--- src/rtl/fetch_unit_pkg.sv ---
// Shared widths, opcode map and state encodings for the fetch stage and its
// neighbours.
package fetch_unit_pkg;

   localparam int unsigned WORD_WIDTH = 16;
   localparam int unsigned ADDR_WIDTH = 16;
   localparam int unsigned NIB_WIDTH  = 4;
   localparam int unsigned IMM_WIDTH  = 8;
   localparam int unsigned RET_WIDTH  = 16;

   localparam logic [ADDR_WIDTH-1:0] RESET_PC = 16'h0000;

   // Opcodes 0-7 are ALU operations.
   localparam logic [NIB_WIDTH-1:0] OP_LOAD   = 4'd8;
   localparam logic [NIB_WIDTH-1:0] OP_STORE  = 4'd9;
   localparam logic [NIB_WIDTH-1:0] OP_LOADLO = 4'd10;
   localparam logic [NIB_WIDTH-1:0] OP_LOADHI = 4'd11;
   localparam logic [NIB_WIDTH-1:0] OP_IN     = 4'd12;
   localparam logic [NIB_WIDTH-1:0] OP_OUT    = 4'd13;
   localparam logic [NIB_WIDTH-1:0] OP_JMP    = 4'd14;
   localparam logic [NIB_WIDTH-1:0] OP_BR     = 4'd15;

   // Sequencer states of the control block.
   typedef enum logic [1:0] {
      STATE_FETCH   = 2'd0,
      STATE_REGLOAD = 2'd1,
      STATE_EXECUTE = 2'd2,
      STATE_NEXT    = 2'd3
   } ctrl_state_e;

   // Fetch-side instruction tracker.
   typedef enum logic {
      S_IDLE = 1'b0,
      S_HELD = 1'b1
   } trk_state_e;

endpackage

--- src/rtl/fetch_unit_pc_next.sv ---
// Combinational next-PC selection: jump, taken branch, or sequential.
module fetch_unit_pc_next
   import fetch_unit_pkg::*;
(
   input  logic [NIB_WIDTH-1:0]  opcode,
   input  logic [ADDR_WIDTH-1:0] pc,
   input  logic [IMM_WIDTH-1:0]  imm8,
   input  logic [WORD_WIDTH-1:0] jump_reg,
   input  logic                  br_cond,
   output logic [ADDR_WIDTH-1:0] pc_nxt_c
);

   logic [ADDR_WIDTH-1:0] pc_inc;
   logic [ADDR_WIDTH-1:0] imm_sext;

   assign pc_inc   = pc + ADDR_WIDTH'(1);
   assign imm_sext = {{(ADDR_WIDTH-IMM_WIDTH){imm8[IMM_WIDTH-1]}}, imm8};

   // Additions are truncated to ADDR_WIDTH, so branches wrap both ways.
   always_comb begin
      pc_nxt_c = pc_inc;
      if (opcode == OP_JMP) begin
         pc_nxt_c = jump_reg[ADDR_WIDTH-1:0];
      end else if (opcode == OP_BR && br_cond) begin
         pc_nxt_c = pc_inc + imm_sext;
      end
   end

endmodule

--- src/rtl/fetch_unit.sv ---
// Instruction fetch / PC stage: holds the instruction register, decodes its
// fields, advances pc on retire and flags sequencing protocol errors.
module fetch_unit
   import fetch_unit_pkg::*;
(
   input  logic                  clk,
   input  logic                  reset_n,
   input  logic                  do_fetch,
   input  logic                  do_next,
   input  logic [WORD_WIDTH-1:0] imem_data,
   input  logic [WORD_WIDTH-1:0] jump_reg,
   input  logic                  br_cond,
   output logic [ADDR_WIDTH-1:0] imem_addr,
   output logic                  imem_rd,
   output logic [NIB_WIDTH-1:0]  opcode,
   output logic                  isaluop,
   output logic [NIB_WIDTH-1:0]  rd,
   output logic [NIB_WIDTH-1:0]  ra,
   output logic [NIB_WIDTH-1:0]  rb,
   output logic [IMM_WIDTH-1:0]  imm8,
   output logic [ADDR_WIDTH-1:0] pc,
   output logic [RET_WIDTH-1:0]  retired,
   output logic                  seq_err
);

   trk_state_e            state_q, state_d;
   logic [WORD_WIDTH-1:0] ir_q;
   logic [ADDR_WIDTH-1:0] pc_q;
   logic [RET_WIDTH-1:0]  retired_q;
   logic                  seq_err_q;
   logic                  ir_ld, retire, err_set;
   logic [ADDR_WIDTH-1:0] pc_nxt;

   fetch_unit_pc_next u_pc_next (
      .opcode   (ir_q[15:12]),
      .pc       (pc_q),
      .imm8     (ir_q[7:0]),
      .jump_reg (jump_reg),
      .br_cond  (br_cond),
      .pc_nxt_c (pc_nxt)
   );

   always_ff @(posedge clk or negedge reset_n) begin
      if (!reset_n) state_q <= S_IDLE;
      else          state_q <= state_d;
   end

   // Tracker next state and register-update strobes; simultaneous strobes only flag.
   always_comb begin
      state_d = state_q;
      ir_ld   = 1'b0;
      retire  = 1'b0;
      err_set = 1'b0;
      if (do_fetch && do_next) begin
         err_set = 1'b1;
      end else begin
         unique case (state_q)
            S_IDLE: begin
               if (do_fetch) begin
                  ir_ld   = 1'b1;
                  state_d = S_HELD;
               end else if (do_next) begin
                  err_set = 1'b1;
               end
            end
            S_HELD: begin
               if (do_fetch) begin
                  ir_ld   = 1'b1;
                  err_set = 1'b1;
               end else if (do_next) begin
                  retire  = 1'b1;
                  state_d = S_IDLE;
               end
            end
            default: state_d = S_IDLE;
         endcase
      end
   end

   always_ff @(posedge clk or negedge reset_n) begin
      if (!reset_n) begin
         ir_q      <= '0;
         pc_q      <= RESET_PC;
         retired_q <= '0;
         seq_err_q <= 1'b0;
      end else begin
         if (ir_ld)   ir_q <= imem_data;
         if (retire) begin
            pc_q      <= pc_nxt;
            retired_q <= retired_q + RET_WIDTH'(1);
         end
         if (err_set) seq_err_q <= 1'b1;
      end
   end

   assign imem_addr = pc_q;
   assign imem_rd   = do_fetch;
   assign opcode    = ir_q[15:12];
   assign isaluop   = ~ir_q[15];
   assign rd        = ir_q[11:8];
   assign ra        = ir_q[7:4];
   assign rb        = ir_q[3:0];
   assign imm8      = ir_q[7:0];
   assign pc        = pc_q;
   assign retired   = retired_q;
   assign seq_err   = seq_err_q;

endmodule

--- config.mk ---
export PLATFORM = asap7
export DESIGN_NAME = fetch_unit
export DESIGN_NICKNAME = d
export VERILOG_FILES = /design/src/rtl/fetch_unit_pkg.sv /design/src/rtl/fetch_unit_pc_next.sv /design/src/rtl/fetch_unit.sv
export SDC_FILE = /design/constraint.sdc
export NUM_CORES = 1
export LEC_CHECK = 0
export BUFFER_PORTS_ARGS = -buffer_cell BUFx2_ASAP7_75t_R
export CORE_MARGIN = 0.5
export CORE_UTILIZATION = 55
export CORNER = TC
export DETAILED_ROUTE_END_ITERATION = 8
export PLACE_DENSITY = 0.87
export SLEW_MARGIN = 15
export SYNTH_ARGS = -nofsm -noshare
export SYNTH_HDL_FRONTEND = slang
export SYNTH_SLANG_ARGS = --single-unit
--- constraint.sdc ---
# times in ps, capacitances in fF
create_clock -name clk -period 730 [get_ports clk]
set_clock_uncertainty 10 [all_clocks]
set_input_delay 0 -clock clk [delete_from_list [all_inputs] [get_ports clk]]
set_output_delay 0 -clock clk [all_outputs]
set_load 10 [all_outputs]
# After elaboration in Yosys (flattened, before gate mapping)
# Cells that the tools add are included.
dict set report totals {
  regBits 50
  output_inout_bits 75
  wordCells 27
}
dict set report classes {
  addsub 3
  n_eq_ne 2
  mux 13
  bitwise 2
  reduce_logical 2
}
# op n
set op_table {}
lappend op_table {{$add A16 B1 Y16 const B} 2}
lappend op_table {{$mux W16} 2}
lappend op_table {{$add A16 B16 Y16} 1}
lappend op_table {{$mux W1} 9}
lappend op_table {{$eq A4 B4 Y1 const B} 2}
lappend op_table {{$pmux W1 S2} 2}
lappend op_table {{$logic_and A1 B1 Y1} 2}
lappend op_table {{$not A1 Y1} 2}

# Depth between registers and ports, before layout
dict set report logic_depth {
  word_depth 4
  mapped_depth 13
}

# By module
# From an unflattened synthesis, not the netlist that was laid out.
dict set report hier_totals {
  cells_unflattened 475
  hier_area_um2 59.414
}
# module instances cells_each area_per_inst_um2 seq_area_each_um2
set modules_own_cells {}
lappend modules_own_cells {fetch_unit 1 243 34.715 18.954}
lappend modules_own_cells {fetch_unit_pc_next 1 232 24.699 0.000}

# Worst setup path after synthesis
# No wires, ideal clock.
dict set report synth_timing {
  path_type {register -> register}
  startpoint {register ir_q[0]}
  endpoint {register pc_q[7] (netlist: imem_addr[7])}
  arrival_ps 523.9
  required_time_ps 693.9
  path_slack_ps 170.0
  path_stages_with_launch 14
  synth_period_minus_slack_ps 560.0
  path_cell_list {DFFASRHQNx1 > INVx1 > NAND2x1 > FAx1 > FAx1 > AO221x1 > OA211x2 > AO221x1 > AO21x1 > XNOR2x2 > NAND2x1 > XNOR2x2 > OA211x2 > AOI21x1}
}
dict set report synth_between {
  elab_chain_cells 3
}
# element line_no
set synth_rtl {}
lappend synth_rtl {{start: declaration} fetch_unit.sv:27} ;# logic [WORD_WIDTH-1:0] ir_q;
lappend synth_rtl {{start signal: assignment} fetch_unit.sv:87} ;# if (ir_ld) ir_q <= imem_data;
lappend synth_rtl {{$add A16 B16 Y16} fetch_unit_pc_next.sv:25} ;# pc_nxt_c = pc_inc + imm_sext;
lappend synth_rtl {{$mux W16} fetch_unit_pc_next.sv:24} ;# end else if (opcode == OP_BR && br_cond) begin
lappend synth_rtl {{$mux W16} fetch_unit_pc_next.sv:22} ;# if (opcode == OP_JMP) begin
lappend synth_rtl {{end signal: assignment} fetch_unit.sv:89} ;# pc_q <= pc_nxt;
lappend synth_rtl {{end: declaration} fetch_unit.sv:28} ;# logic [ADDR_WIDTH-1:0] pc_q;
# No other way between the ends.
# A chain may end at the register's enable or synchronous reset.

# Worst setup path after layout
dict set report layout_timing {
  startpoint {register pc_q[0] (netlist: imem_addr[0])}
  endpoint {register pc_q[7] (netlist: imem_addr[7])}
}
dict set report layout_between {
  elab_chain_cells 4
}
# element line_no
set layout_rtl {}
lappend layout_rtl {{$add A16 B1 Y16 *} fetch_unit_pc_next.sv:16} ;# assign pc_inc = pc + ADDR_WIDTH'(1);
lappend layout_rtl {{$add A16 B16 Y16} fetch_unit_pc_next.sv:25}
lappend layout_rtl {{$mux W16 *} fetch_unit_pc_next.sv:24}
lappend layout_rtl {{$mux W16 *} fetch_unit_pc_next.sv:22}
# Every way passes the cells marked *; elsewhere a longest branch is shown, timed or not.

==> run metrics <==
status=finished clean; clk sinks=50; Slew headroom=29.5%; setup TNS=0 ps; sequential share of the synthesized area=32.2%; final WL=around 1400 µm; M4 Use GR=3.23%; final core occ=72.5%; CP cell instances=XNOR2x2 -> FAx1 -> FAx1 -> AO221x1 -> OA211x2 -> AO221x1 -> AO21x1 -> XNOR2x2 -> NAND2x1 -> XNOR2x2 -> OA211x2 -> AOI21x1; worst-skew pair later-pin latency=63 ps; vias per cell=6.53; routing usage on M3=30.7%; Area Overhead vs Synth=29.4%; CTS root buf=BUFx2; final worst-path cycle share=81.1%; post-detail-place hpwl=approximately 900 µm; synthesized area per cell=about 0.13 µm²; Req. time, crit path=~760 ps; Slew Viols, Final=0; CP Capture Type=flop; nets@finish=between 700 and 800; post-synthesis xor/xnor area fraction=11.0%; post-cts sizing count=0; fin worst setup slack=around 140 ps; Crit path top cell by count=XNOR2x2; Core ar.=about 110 µm²; hold_ws=2.20 ps; Bufs on Longest Clock Path=2; family with the most delay on the worst path=compound AO/OA/AOI/OAI gates; final hold violations=0; CP Launch Type=flop; Worst-Margin Slew=226 ps; Compound-Gate Fraction of Synth Area=22.3%; Synth top area share=around 32%; largest family of logic cells by synthesized area=compound AO/OA/AOI/OAI gates; Die Area=around 130 µm²; First DRT Iteration DRCs=about 50; DRC viols=0; # diodes=0; Yosys reg bits=50; top cells by count, synth=INVx1 (62), DFFASRHQNx1 (50), BUFx2 (47); fraction of registers with async set/reset=100%; Die Span X=11.4 µm; TritonCTS clock tree=done; die height=11.4 µm; worst vdd ir=3660 µV; Syn Inst Count=approximately 470; Ports=112; CTS H-tree depth=2; most frequent cell after synthesis=INVx1; first-pass GRT wire length=2190 µm; antenna-violating nets left=0; RSZ-0062 raised after global routing=no; final setup violation count=0; Max Clock Freq=1690 MHz; FP Rows=38; Synth Cell Area=58.9 µm²; pwr dens=7570 mW/mm²; TritonCTS Buffers=5; via count=5,009; Worst Path Max Fanout=10; max incr delay on CP=105 ps; vias in the first global route=4,866; Initial Utilization=roughly 56%; dominant synthesized flop cell=DFFASRHQNx1; critical path's slowest cell=DFFASRHQNx1; IO Port Bufs=111; GRT overflow=0; clock slew seen by the registers of the worst setup and hold paths=54 ps; Most Crowded Layer GR=M3; pre-CTS setup slack=155 ps; WP data arrival=622 ps; post-synthesis simple-gate area fraction=21.8%; Unique masters post-synth=41; CP Class=flop to flop; gpl congestion=0.581; P_leak=56.9 nW; pin count of the biggest net entering global routing=approximately 50; per-cell routed wire length=1.77 µm; M2 GRT Util=27.9%; Initial DRT Pass Iterations=3; Synth Warn #=1; Global Route Usage Sum=13.3%; post-synth top area cell=DFFASRHQNx1; share of layout cells above drive strength 1=49.2%; ranking of synthesized cells by area=DFFASRHQNx1 (32%), XNOR2x2 (9.0%), AO21x1 (6.1%); Hold Path Class=input port to flop; adder-cell share of the synthesized area=1.14%; maxcap violations=0; final period demand of the worst path=592 ps; worst path buffer plus inverter count=0
## through the flow
stage / instance area, µm² / cells / total power [W]
after CTS: 76.3 / 767 / 0.000575
after detailed placement: 67.5 / 650 / 0.000522
after global placement: 67.5 / 650 / 0.000517
after floorplan: 61.1 / 514 / 0.000483
final: 76.3 / 767 / 0.000578
after global routing: 76.3 / 767 / 0.000593
## cell usage in the layout, fill, tap and decap left out, types with 6 or more instances in the layout
master and count:
AND2x2 16, AND3x1 9, AO21x1 41, AOI21x1 6, BUFx2 225, DFFASRHQNx1 50
INVx1 62, NAND2x1 20, NOR2x1 28, OA211x2 15, OA21x2 28, OAI21x1 12
OR2x2 7, OR3x1 28, OR4x1 7, TIEHIx1 50, XNOR2x2 33
## power by group
part | leakage, nW | switching, W | internal (W)
logic | 47.3 | 0.000246 | 0.000156
registers | 8.94 | 0.0000370 | 0.0000989
clock network | 0.696 | 0.0000298 | 0.00000971
## per-layer routing
layer / share of wire [%] / vias to the layer above / wire length (µm)
M1: - / 1921 / -
M2: 33 / 2652 / 442
M3: 54 / 368 / 735
M4: 10 / 66 / 142
M5: 2.4 / 2 / 33
M6: 0 / 0 / 0
M7: 0 / - / 0
## final timing paths
check	from	to	slack [ps]	cells past startpoint
setup / recovery	imem_addr[0]	imem_addr[7]	138	12
hold / removal	do_fetch	seq_err	2	6
setup reg to reg	imem_addr[0]	imem_addr[7]	138	12
hold reg to reg	seq_err	seq_err	61	2
max in group asynchronous	reset_n	retired[6]	649	4
min in group asynchronous	reset_n	imem_addr[6]	11	4
## cell families after synthesis
logic type | after synthesis
AOI/OAI and AO/OA | 120
xor gates and xnor gates | 40
adders and majority gates | 4
buffers and inverters | 115
DFF | 50
other | 1
and+or+nand+nor | 135
## timing repair
action / CTS / global route
setup buffers: 0 / 0
hold buffers: 109 / 0
endpoints found under the hold margin: 84 / 0
## registers in the layout, indices dropped and copies added, names as in the netlist
register	cells
retired	16
ir_q	16
state_q	1
imem_addr	16
seq_err	1
## cell type report
cell class / instances / area (µm²)
timing repair buffer: 222 / 16.2
fill: 499 / 29.0
tie: 50 / 2.19
multi-input combinational: 299 / 33.1
tap: 76 / 2.22
inverter: 62 / 2.71
clock inverter: 3 / 0.510
sequential: 50 / 19.0
clock buffer: 5 / 0.365
## worst min-delay path, cell delays in order
cell     delay [ps]
BUFx2            15
BUFx2            20
BUFx2            21
INVx1            10
OA211x2          25
INVx1             7
Power figures use the tool's default switching activity.
